### src/rtl/reel_pkg.sv
// Shared types and constants for the reel spinner.
package reel_pkg;

    typedef logic [1:0] rot_t;

    typedef enum logic [2:0] {
        ST_IDLE,
        ST_SPIN,
        ST_DECEL,
        ST_LAND,
        ST_DONE
    } reel_state_t;

    localparam logic [7:0] LFSR_SEED = 8'h1D;
    // Taps 8,6,5,4 expressed as a bit mask over lfsr[7:0]
    localparam logic [7:0] LFSR_TAPS = 8'hB8;

    function automatic logic [7:0] sat_add(input logic [7:0] a, input logic [7:0] b);
        logic [8:0] sum;
        sum = {1'b0, a} + {1'b0, b};
        return sum[8] ? 8'hFF : sum[7:0];
    endfunction

    function automatic logic [7:0] lfsr_next(input logic [7:0] value);
        return {value[6:0], ^(value & LFSR_TAPS)};
    endfunction

endpackage

### src/rtl/vsync_edge.sv
// Registers vsync and emits a one-cycle frame_tick on each rising edge.
module vsync_edge (
    input  logic clk,
    input  logic rst_n,
    input  logic vsync,
    output logic frame_tick
);

    logic vsync_q;

    always_ff @(posedge clk or negedge rst_n) begin
        if (!rst_n) begin
            vsync_q    <= 1'b0;
            frame_tick <= 1'b0;
        end else begin
            vsync_q    <= vsync;
            frame_tick <= vsync & ~vsync_q;
        end
    end

endmodule

### src/rtl/reel_spinner.sv
// Slot reel sequencer: fast spin, decelerate, then land on a target rotation.
// Optional REEL_LFSR_EN: land target comes from an internal free-running LFSR.
//
// state    | meaning
// IDLE     | waiting for start, rot_state held
// SPIN     | advancing at FAST_PERIOD for SPIN_STEPS advances
// DECEL    | period grows by PERIOD_INC after each advance
// LAND     | advancing at frozen period until rot_state == target
// DONE     | one-cycle done pulse
module reel_spinner
    import reel_pkg::*;
#(
    parameter int FAST_PERIOD = 2,
    parameter int SPIN_STEPS  = 8,
    parameter int DECEL_STEPS = 3,
    parameter int PERIOD_INC  = 2
) (
    input  logic       clk,
    input  logic       rst_n,
    input  logic       vsync,
    input  logic       start,
    input  logic [1:0] target,
    output logic [1:0] rot_state,
    output logic       busy,
    output logic       done
);

    localparam logic [7:0] FAST_P  = 8'(FAST_PERIOD);
    localparam logic [7:0] INC_P   = 8'(PERIOD_INC);
    localparam logic [7:0] SPIN_N  = 8'(SPIN_STEPS);
    localparam logic [7:0] DECEL_N = 8'(DECEL_STEPS);

    reel_state_t state, state_nx;
    rot_t        rot_q, rot_nx, tgt_q, tgt_nx, start_tgt;
    logic [7:0]  frame_cnt, frame_nx, step_cnt, step_nx, period, period_nx;
    logic        frame_tick, wrap;

    vsync_edge u_vsync_edge (
        .clk        (clk),
        .rst_n      (rst_n),
        .vsync      (vsync),
        .frame_tick (frame_tick)
    );

`ifdef REEL_LFSR_EN
    logic [7:0] lfsr;
    logic       unused_target;

    always_ff @(posedge clk or negedge rst_n) begin
        if (!rst_n) lfsr <= LFSR_SEED;
        else        lfsr <= lfsr_next(lfsr);
    end

    assign start_tgt     = lfsr[1:0];
    assign unused_target = ^target;
`else
    assign start_tgt = target;
`endif

    assign wrap = frame_tick && (frame_cnt == period - 8'd1);

    always_comb begin
        state_nx  = state;
        rot_nx    = rot_q;
        tgt_nx    = tgt_q;
        frame_nx  = frame_cnt;
        step_nx   = step_cnt;
        period_nx = period;
        case (state)
            ST_IDLE: begin
                // A tick arriving with start is dropped: counters restart from zero
                if (start) begin
                    tgt_nx    = start_tgt;
                    frame_nx  = '0;
                    step_nx   = '0;
                    period_nx = FAST_P;
                    state_nx  = ST_SPIN;
                end
            end
            ST_SPIN, ST_DECEL: begin
                if (wrap) begin
                    rot_nx   = rot_q + 2'd1;
                    frame_nx = '0;
                    step_nx  = step_cnt + 8'd1;
                    if (state == ST_SPIN) begin
                        if (step_nx == SPIN_N) begin
                            state_nx  = ST_DECEL;
                            step_nx   = '0;
                            period_nx = sat_add(FAST_P, INC_P);
                        end
                    end else if (step_nx == DECEL_N) begin
                        // Period freezes here for the whole LAND phase
                        state_nx = ST_LAND;
                        step_nx  = '0;
                    end else begin
                        period_nx = sat_add(period, INC_P);
                    end
                end else if (frame_tick) begin
                    frame_nx = frame_cnt + 8'd1;
                end
            end
            ST_LAND: begin
                if (rot_q == tgt_q) begin
                    state_nx = ST_DONE;
                end else if (wrap) begin
                    rot_nx   = rot_q + 2'd1;
                    frame_nx = '0;
                end else if (frame_tick) begin
                    frame_nx = frame_cnt + 8'd1;
                end
            end
            ST_DONE: state_nx = ST_IDLE;
            default: state_nx = ST_IDLE;
        endcase
    end

    always_ff @(posedge clk or negedge rst_n) begin
        if (!rst_n) begin
            state     <= ST_IDLE;
            rot_q     <= '0;
            tgt_q     <= '0;
            frame_cnt <= '0;
            step_cnt  <= '0;
            period    <= '0;
            busy      <= 1'b0;
            done      <= 1'b0;
        end else begin
            state     <= state_nx;
            rot_q     <= rot_nx;
            tgt_q     <= tgt_nx;
            frame_cnt <= frame_nx;
            step_cnt  <= step_nx;
            period    <= period_nx;
            busy      <= (state_nx != ST_IDLE);
            done      <= (state_nx == ST_DONE);
        end
    end

    assign rot_state = rot_q;

endmodule

### config.mk
export PLATFORM = asap7
export DESIGN_NAME = reel_spinner
export DESIGN_NICKNAME = d
export VERILOG_FILES = /design/src/rtl/reel_pkg.sv /design/src/rtl/vsync_edge.sv /design/src/rtl/reel_spinner.sv
export SDC_FILE = /design/constraint.sdc
export NUM_CORES = 1
export LEC_CHECK = 0
export ABC_AREA = 1
export BUFFER_PORTS_ARGS = -buffer_cell BUFx2_ASAP7_75t_R
export CAP_MARGIN = 20
export CORE_ASPECT_RATIO = 1.2
export CORE_MARGIN = 1.5
export CORE_UTILIZATION = 45
export CORNER = TC
export DETAILED_ROUTE_END_ITERATION = 16
export PLACE_DENSITY_LB_ADDON = 0.1
export RECOVER_POWER = 100
export SLEW_MARGIN = 20
export SYNTH_ARGS = -nofsm -noshare
export SYNTH_HDL_FRONTEND = slang
export SYNTH_SLANG_ARGS = --single-unit
### constraint.sdc
# times in ps, capacitances in fF
create_clock -name clk -period 720 [get_ports clk]
set_clock_uncertainty 15 [all_clocks]
set_input_delay 36 -clock clk [delete_from_list [all_inputs] [get_ports clk]]
set_output_delay 36 -clock clk [all_outputs]
set_load 10 [all_outputs]
==> results of run 1 <==
## state kept, by name, indices dropped and copies added, names as in the netlist
register,count
tgt_q,2
frame_cnt,8
period,8
state,2
u_vsync_edge.frame_tick,1
step_cnt,8
busy,1
u_vsync_edge.vsync_q,1
rot_state,2
done,1
## area by class of cell
class / instances / share of cell area (%)
Clock inverter: 1 / 0.153
Inverter: 55 / 5.21
Multi-Input combinational cell: 240 / 55.6
Timing Repair Buffer: 19 / 2.91
Tap cell: 78 / 4.78
Clock buffer: 6 / 1.13
Sequential cell: 34 / 27.1
Tie cell: 34 / 3.13
## path summary, 6_finish.rpt
path / startpoint / to / cells past startpoint
max: period[1] / step_cnt[6] / 10
min: rst_n / frame_cnt[4] / 2
max reg2reg: period[1] / step_cnt[6] / 10
min reg2reg: step_cnt[6] / step_cnt[6] / 1
max in group asynchronous: rst_n / period[6] / 2
min in group clk: vsync / u_vsync_edge.vsync_q / 4
## synth_stat cells
master | number | area (sq um)
XNOR2x2 | 2 | 0.321
INVx5 | 1 | 0.102
OAI21x1 | 33 | 3.85
AND2x2 | 12 | 1.05
INVx2 | 1 | 0.0583
XOR2x2 | 20 | 3.21
AND4x1 | 1 | 0.102
NOR2x1 | 35 | 3.06
AND3x1 | 13 | 1.14
OA211x2 | 1 | 0.117
BUFx6f | 3 | 0.437
NAND2x2 | 4 | 0.583
DFFASRHQNx1 | 34 | 12.9
AOI211x1 | 1 | 0.175
OA21x2 | 2 | 0.204
INVx1 | 53 | 2.32
BUFx3 | 2 | 0.175
AOI21x1 | 17 | 1.98
NOR2x2 | 4 | 0.583
NAND3x1 | 18 | 2.89
TIEHIx1 | 1 | 0.0437
OR3x1 | 4 | 0.350
BUFx2 | 5 | 0.365
AO21x1 | 21 | 1.84
NOR3x1 | 8 | 1.28
NAND2x1 | 44 | 3.85
## where the power goes
part	switching, uW	leakage [uW]	internal [uW]	total (uW)
logic	19.1	0.0311	21.8	41.0
registers	7.82	0.00525	42.1	49.9
clock network	18.6	0.000657	12.3	30.9
## per-stage QoR
step           std cells  area [sq um]
2_1_floorplan        373          44.4
3_3_place_gp         450          46.4
3_5_place_dp         450          46.4
4_1_cts              466          47.6
5_1_grt              467          47.6
6_report             467          47.6
## routing by layer
metal / GRT usage, % / routed length [um] / vias to the layer above
M2: 11.8 / 256 / 1489
M6: 0 / 0 / 0
M5: 1.74 / 18 / 0
M3: 12.5 / 400 / 57
M1: - / - / 1138
M4: 1.28 / 23 / 15
M7: 0 / 0 / -
## kinds of logic after synthesis
| family | Yosys count | synth area share, % |
|---|---|---|
| DFF | 34 | 30.0 |
| other | 1 | 0.102 |
| AOI/OAI and AO/OA | 75 | 19.0 |
| buffers and inverters | 65 | 8.04 |
| and+or+nand+nor | 143 | 34.6 |
| xor gates and xnor gates | 22 | 8.21 |
==> metrics.yaml, run 1 <==
finish:
  area_growth_syn_to_layout_pct: 10.8
  layout_common_cells: "INVx1, NAND2x1, NOR2x1"
  final_common_cell: "INVx1"
  final-seq-area_sq_um: 12.9
  final_nets: 395
  multi_input_area_sq_um: 26.5
  n_antenna_cell: 0
  nFillCells: 538
  drive_gt1_share_pct: 18.3
  fin_util_pct: 51.0
sta:
  rsz0062_at_grt: "no"
  finalHoldViolCount: 0
  finalCriticalPeriod_ps: 506
  layout_setup_ws_ps: 214
  setup_viol: 0
  whs_ps: 2.84
  timing.final.crit_share_pct: 70.3
  fmax_ghz: 1.97
  setup_tns_ps: 0
  slew_violations: 0
  max-slew-margin-rel_pct: 40.9
  worst_pin_slew_ps: 189
synth:
  synth-seq-cells: 34
  yosys_warnings: 1
  synth.avg_cell_area_sq_um: 0.126
  yosysSeqAreaShare_pct: 30.0
  ys_types: 26
  syn_area_sq_um: 43.0
  syn_inst: 340
floorplanning:
  io_pins: 10
  start_util_pct: 46.1
  fp-row-count: 39
  core_area_sq_um: 93.3
  die_h_um: 13.7
  fp.dieW_um: 11.9
  dieArea_sq_um: 163
clock_tree:
  clk_pin_slew_ps: 32
  ctsHoldBuffers: 9
  cts_sinks: 34
  numCtsBuffers: 5
  cts_tree: "built"
  cts-root-buf: "BUFx2"
  cts-htree-levels: 2
  cts_resized: 0
  clockBufferDepth: 2
  postCtsSetupBuffers: 0
  insertion_delay_ps: 53
power:
  p_leak_uw: 0.0370
  cellPowerDensity_mw_per_mm2: 2560
  vdd_drop_max_mv: 1.32
  total_power_uw: 122
drt:
  drt-initial-drc-count: 34
  drt_pre_antenna_iters: 2
  drt-wirelength-per-cell_um: 1.49
  drt-total-wl_um: 698
  drc_errors: 0
  antenna_left: 0
  vias_per_cell: 5.78
  via_count: 2699
place:
  gp_congestion: 0.510
  place.port_buffers: 9
  dp_hpwl_um: 558
  post-place-ws_ps: 246
critical_path:
  worstPathCellList: "NAND2x1, NOR2x1, AOI21x1, OAI21x1, INVx2, NOR3x1, NAND3x1, OAI21x1, NAND2x1, OAI21x1"
  worstPathMaxFanout: 16
  arrival_ps: 536
  endpoint_kind: "flip-flop"
  cp_top_family: "simple AND/OR/NAND/NOR gates"
  slowest_delay_ps: 97
  critPathBufInv: 1
  crit_top_cell: "OAI21x1"
  regToRegSetupSlack_ps: 214
  critPathRequiredTime_ps: 749
  critPathSlowestCell: "DFFASRHQNx1"
  critPathLaunchType: "flip-flop"
  critPathKind: "flip-flop to flip-flop"
global_routing:
  grt_max_degree: 35
  grt_pass1_wl_mm: 1.21
  grt_use_total_pct: 5.67
  grt_pass1_vias: 2680
  grt_overflow: 0
worst_hold_path:
  hold_path.class: "primary input to asynchronous set/reset pin"
status:
  status: "finished, final reports clean"
job:
  drv_cap: 0
(Power assumes the default switching activity.)
==> inputs of run 2 (changes only) <==
Settings changed: ABC_AREA 1 to 0.
Clock period 720 ps to 460 ps, I/O delays scaled along.
==> run 2 against run 1 <==
  * Total power grew to 3.1 times the previous value
  * Worst setup slack lost 180 ps
  * Cell count shrank 17%
  * Critical path type unchanged
  * Largest power group is now combinational logic
==> metrics.yaml, run 2 <==
drt:
  vias_per_cell: 6.69  # was 5.78
  drt-total-wl_um: 668  # was 698 um
  drt-initial-drc-count: 46  # was 34
  antenna_left: 0  # unchanged
  drc_errors: 0  # unchanged
  via_count: 2588  # was 2699
  drt-wirelength-per-cell_um: 1.73  # was 1.49 um
  drt_pre_antenna_iters: 3  # was 2
power:
  pwr-share-clk_pct: 13.0  # was 25.4%
  total_power_uw: 373  # was 122 uW
  p_leak_uw: 0.0287  # was 0.0370 uW
  p_sw_share_pct: 43.9  # was 37.4%
  comb_power_share_pct: 51.2  # was 33.6%
  cellPowerDensity_mw_per_mm2: 9130  # was 2560 mW/mm^2
  vdd_drop_max_mv: 2.07  # was 1.32 mV
  internal_power_uw: 209  # was 76.2 uW
  power.switching_uw: 164  # was 45.6 uW
  pwr-share-seq_pct: 35.8  # was 41.0%
clock_tree:
  numCtsBuffers: 5  # unchanged
  cts_sinks: 34  # unchanged
  cts-htree-levels: 2  # unchanged
  clockBufferDepth: 2  # unchanged
  insertion_delay_ps: 52  # was 53 ps
  cts_tree: "built"  # unchanged
  cts-root-buf: "BUFx2"  # unchanged
  clk_pin_slew_ps: 33  # was 32 ps
finish:
  layout_common_cells: "INVx1, DFFASRHQNx1, TIEHIx1"  # was INVx1, NAND2x1, NOR2x1
  n_antenna_cell: 0  # unchanged
  area_growth_syn_to_layout_pct: 12.0  # was 10.8%
  largestRegisters: "frame_cnt: 8 flops, period: 8 flops, step_cnt: 8 flops"  # unchanged
  drive_gt1_share_pct: 28.3  # was 18.3%
  stdcell_area_sq_um: 40.9  # was 47.6 sq um
  final_common_cell: "INVx1"  # unchanged
  final_nets: 321  # was 395
synth:
  synth_flop_cell: "DFFASRHQNx1"  # unchanged
  synthMostInstantiatedCell: "INVx1"  # unchanged
  yosysSeqAreaShare_pct: 35.3  # was 30.0%
  synth.avg_cell_area_sq_um: 0.138  # was 0.126 sq um
  yosysTopAreaCell: "DFFASRHQNx1"  # unchanged
  syn_area_sq_um: 36.5  # was 43.0 sq um
  synthArstFlopShare_pct: 100  # unchanged
  ys_types: 46  # was 26
  syn_inst: 264  # was 340
  synth_area_leaders: "DFFASRHQNx1, NOR2x1, INVx1"  # was DFFASRHQNx1, NAND2x1, OAI21x1
  synth-seq-cells: 34  # unchanged
  yosys_warnings: 1  # unchanged
  synth_common_cells: "INVx1, DFFASRHQNx1, NOR2x1, AND3x1, AND2x2"  # was INVx1, NAND2x1, NOR2x1, DFFASRHQNx1, OAI21x1
  yosysTopAreaCellShare_pct: 35.3  # was 30.0%
critical_path:
  critPathLaunchType: "flip-flop"  # unchanged
  critPathRequiredTime_ps: 479  # was 749 ps
  slowest_delay_ps: 97  # about the same
  critPathKind: "flip-flop to flip-flop"  # unchanged
  worstPathCellList: "AND5x2, AND5x1, OA31x2, NAND3x1, NAND2x1, AO32x1"  # was NAND2x1, NOR2x1, AOI21x1, OAI21x1, INVx2, NOR3x1, NAND3x1, OAI21x1, NAND2x1, OAI21x1
  cp_top_family: "simple AND/OR/NAND/NOR gates"  # unchanged
  arrival_ps: 444  # was 536 ps
  worstPathMaxFanout: 14  # was 16
  endpoint_kind: "flip-flop"  # unchanged
  critPathBufInv: 0  # was 1
  critPathSlowestCell: "DFFASRHQNx1"  # unchanged
sta:
  slew_violations: 0  # unchanged
  max-slew-margin-rel_pct: 50.5  # was 40.9%
  finalCriticalPeriod_ps: 425  # was 506 ps
  rsz0062_at_grt: "no"  # unchanged
  fmax_ghz: 2.35  # was 1.97 GHz
  setup_viol: 0  # unchanged
  timing.final.crit_share_pct: 92.4  # was 70.3%
  setup_tns_ps: 0  # unchanged
  worst_pin_slew_ps: 158  # was 189 ps
  finalHoldViolCount: 0  # unchanged
place:
  place.port_buffers: 9  # unchanged
  place_area_sq_um: 39.6  # was 46.4 sq um
  dp_hpwl_um: 494  # was 558 um
  gp_congestion: 0.540  # was 0.510
floorplanning:
  fp-row-count: 36  # was 39
  die_h_um: 12.9  # was 13.7 um
  fp.dieW_um: 11.2  # was 11.9 um
  start_util_pct: 45.8  # was 46.1%
  core_area_sq_um: 79.8  # was 93.3 sq um
  dieArea_sq_um: 144  # was 163 sq um
  io_pins: 10  # unchanged
status:
  status: "finished, final reports clean"  # unchanged
global_routing:
  grt_max_degree: 35  # unchanged
  grt_pass1_vias: 2366  # was 2680
  grt_overflow: 0  # unchanged
  grt_pass1_wl_mm: 1.09  # was 1.21 mm
  grt_use_total_pct: 5.76  # was 5.67%
job:
  drv_cap: 0  # unchanged
worst_hold_path:
  hold_path.class: "primary input to flip-flop"  # was primary input to asynchronous set/reset pin
-- run 2: routing by layer --
layer	wire length, um	part of all wire, %	GRT usage (%)
M7	0	0	0
M3	361	54	12.7
M2	257	38	12.4
M5	12	1.8	1.31
M4	36	5.4	1.35
M6	0	0	0
-- run 2: layout make-up --
| type | count | area [sq um] |
|---|---|---|
| Clock buffer | 6 | 0.539 |
| Inverter | 36 | 1.57 |
| Multi-Input combinational cell | 182 | 20.6 |
| Sequential cell | 34 | 12.9 |
| Tap cell | 72 | 2.10 |
| Clock inverter | 1 | 0.0729 |
| Fill cell | 449 | 38.9 |
| Tie cell | 34 | 1.49 |
| Timing Repair Buffer | 22 | 1.63 |
-- run 2: metrics by stage --
step / setup WS, ps / hold slack [ps] / std cells / utilization, %
6_report: 34.8 / 4.70 / 387 / 51.3
5_1_grt: 23.3 / 1.00 / 387 / 51.3
4_1_cts: 49.0 / 2.05 / 387 / 51.4
3_5_place_dp: 54.7 / 14.8 / 369 / 49.7
3_3_place_gp: 58.4 / 14.7 / 369 / 49.7
2_1_floorplan: 109 / -13.2 / 297 / -
-- run 2: what timing repair did --
action                                 CTS  global route
setup buffers                            0             0
gates resized for setup                  0             0
hold buffers                            11             0
endpoints found under the hold margin   39             0
-- run 2: path summary, 6_finish.rpt --
path / slack, ps / cells after the start / from / endpoint
worst max-delay path: 35 / 6 / period[2] / step_cnt[7]
worst min-delay path: 5 / 4 / vsync / u_vsync_edge.vsync_q
worst max register to register: 35 / 6 / period[2] / step_cnt[7]
worst min register to register: 41 / 1 / u_vsync_edge.vsync_q / u_vsync_edge.frame_tick
max in group asynchronous: 384 / 3 / rst_n / step_cnt[2]
min in group asynchronous: 6 / 3 / rst_n / frame_cnt[4]
-- run 2: worst reg2reg max path: stages (launching register included) --
cell and delay, ps:
DFFASRHQNx1 97, AND5x2 57, AND5x1 48, OA31x2 36
NAND3x1 39, NAND2x1 72, AO32x1 44
-- run 2: power groups by stage --
stage          sequential [uW]  combinational, uW  clock [uW]
2_1_floorplan              124                186           0
3_3_place_gp               136                192           0
3_5_place_dp               136                192           0
4_1_cts                    133                194        49.9
5_1_grt                    136                200        52.3
6_report                   133                191        48.7
-- run 2: cell families after synthesis --
| kind of cell | synth area share, % |
|---|---|
| AO/OA/AOI/OAI | 23.3 |
| XOR/XNOR | 6.71 |
| buffers and inverters | 7.78 |
| flip-flops | 35.3 |
| other | 0.120 |
| AND/OR/NAND/NOR | 26.8 |
==> inputs of run 3 (changes only) <==
Settings changed: CTS_BUF_LIST from default to BUFx4_ASAP7_75t_R.
==> run 3 against run 2 <==
  * Clock-buffer cell count shrank 1
  * Clock power grew 4.9%
  * Total power grew 0.79%
  * Routed wire length grew 0.60%
  * Critical path type unchanged
  * Critical endpoint unchanged
==> metrics.yaml, run 3 (synthesis results as in run 2) <==
finish:
  layout_common_cells: "INVx1, DFFASRHQNx1, TIEHIx1"  # unchanged
  drive_gt1_share_pct: 28.3  # unchanged
  final_common_cell: "INVx1"  # unchanged
  stdcell_area_sq_um: 40.9  # about the same
  multi_input_area_sq_um: 20.6  # unchanged
  final_nets: 321  # unchanged
  n_antenna_cell: 0  # unchanged
  fin_util_pct: 51.3  # about the same
  largestRegisters: "frame_cnt: 8 flops, period: 8 flops, step_cnt: 8 flops"  # unchanged
  nFillCells: 453  # was 449
  final-seq-area_sq_um: 12.9  # unchanged
  area_growth_syn_to_layout_pct: 12.1  # was 12.0%
global_routing:
  grtUsagem4_pct: 1.35  # unchanged
  grt_pass1_wl_mm: 1.09  # about the same
  grt_use_m3_pct: 12.8  # was 12.7%
  use_m2_pct: 12.4  # unchanged
  grt_pass1_vias: 2384  # was 2366
  grt_use_total_pct: 5.78  # was 5.76%
  grt_max_degree: 35  # unchanged
  busiest_layer: "M3"  # unchanged
  grt_overflow: 0  # unchanged
clock_tree:
  cts_resized: 0  # unchanged
  cts_sinks: 34  # unchanged
  clockBufferDepth: 2  # unchanged
  cts-root-buf: "BUFx4"  # was BUFx2
  cts_tree: "built"  # unchanged
  numCtsBuffers: 5  # unchanged
  insertion_delay_ps: 55  # was 52 ps
  postCtsSetupBuffers: 0  # unchanged
  ctsHoldBuffers: 11  # unchanged
  cts-htree-levels: 2  # unchanged
  clk_pin_slew_ps: 22  # was 33 ps
place:
  dp_hpwl_um: 494  # unchanged
  place.port_buffers: 9  # unchanged
  place_area_sq_um: 39.6  # unchanged
  gp_congestion: 0.540  # unchanged
sta:
  whs_ps: 4.56  # was 4.70 ps
  setup_viol: 0  # unchanged
  finalCriticalPeriod_ps: 420  # was 425 ps
  slew_violations: 0  # unchanged
  worst_pin_slew_ps: 156  # was 158 ps
  setup_tns_ps: 0  # unchanged
  rsz0062_at_grt: "no"  # unchanged
  fmax_ghz: 2.38  # was 2.35 GHz
  timing.final.crit_share_pct: 91.3  # was 92.4%
  finalHoldViolCount: 0  # unchanged
  max-slew-margin-rel_pct: 51.1  # was 50.5%
drt:
  drc_errors: 0  # unchanged
  drt_pre_antenna_iters: 4  # was 3
  antenna_left: 0  # unchanged
  vias_per_cell: 6.70  # was 6.69
  drt-wirelength-per-cell_um: 1.74  # was 1.73 um
  via_count: 2592  # was 2588
  drt-total-wl_um: 672  # was 668 um
  drt-initial-drc-count: 38  # was 46
critical_path:
  critPathKind: "flip-flop to flip-flop"  # unchanged
  critPathLaunchType: "flip-flop"  # unchanged
  critPathRequiredTime_ps: 482  # was 479 ps
  worstPathMaxFanout: 14  # unchanged
  endpoint_kind: "flip-flop"  # unchanged
  arrival_ps: 442  # was 444 ps
floorplanning:
  io_pins: 10  # unchanged
  fp.dieW_um: 11.2  # unchanged
  start_util_pct: 45.8  # unchanged
  core_area_sq_um: 79.8  # unchanged
  dieArea_sq_um: 144  # unchanged
  fp-row-count: 36  # unchanged
  die_h_um: 12.9  # unchanged
power:
  vdd_drop_max_mv: 2.08  # was 2.07 mV
  cellPowerDensity_mw_per_mm2: 9190  # was 9130 mW/mm^2
  p_leak_uw: 0.0288  # was 0.0287 uW
worst_hold_path:
  hold_path.class: "primary input to flip-flop"  # unchanged
status:
  status: "finished, final reports clean"  # unchanged
job:
  drv_cap: 0  # unchanged
[run 3: critical path, stage by stage (launching register included)]
cell         delay [ps]
DFFASRHQNx1          94
AND5x2               56
AND5x1               47
OA31x2               36
NAND3x1              38
NAND2x1              68
AO32x1               42
[run 3: area by class of cell]
type	instances	share of cell area, %
Clock buffer	5	1.25
Timing Repair Buffer	22	3.99
Tie cell	34	3.63
Sequential cell	34	31.5
Tap cell	72	5.13
Inverter	36	3.85
Multi-Input combinational cell	182	50.3
Clock inverter	2	0.321
[run 3: worst paths after layout]
kind	startpoint	end	slack, ps	cells after the start
min in group asynchronous	rst_n	frame_cnt[5]	5	3
setup reg to reg	period[2]	step_cnt[7]	40	6
hold / removal	vsync	u_vsync_edge.vsync_q	5	4
setup / recovery	period[2]	step_cnt[7]	40	6
hold reg to reg	u_vsync_edge.vsync_q	u_vsync_edge.frame_tick	45	1
max in group asynchronous	rst_n	step_cnt[2]	388	3
[run 3: power by group]
group,internal [uW],switching (uW),total [uW],leakage [uW]
sequential,98.1,35.6,134,0.00544
clock,21.2,30.0,51.1,0.000725
combinational,92.4,98.9,191,0.0226
[run 3: through the flow]
stage / worst slack (ps) / std cells / total power, uW
5_1_grt: 26.6 / 387 / 391
3_5_place_dp: 54.7 / 369 / 328
3_3_place_gp: 58.4 / 369 / 328
6_report: 40.2 / 387 / 376
4_1_cts: 51.0 / 387 / 380
2_1_floorplan: 109 / 297 / 310
[run 3: layer usage]
| layer | routed length [um] | share of wire (%) |
|---|---|---|
| M6 | 0 | 0 |
| M4 | 33 | 4.9 |
| M3 | 363 | 54 |
| M2 | 262 | 39 |
| M7 | 0 | 0 |
| M5 | 12 | 1.8 |
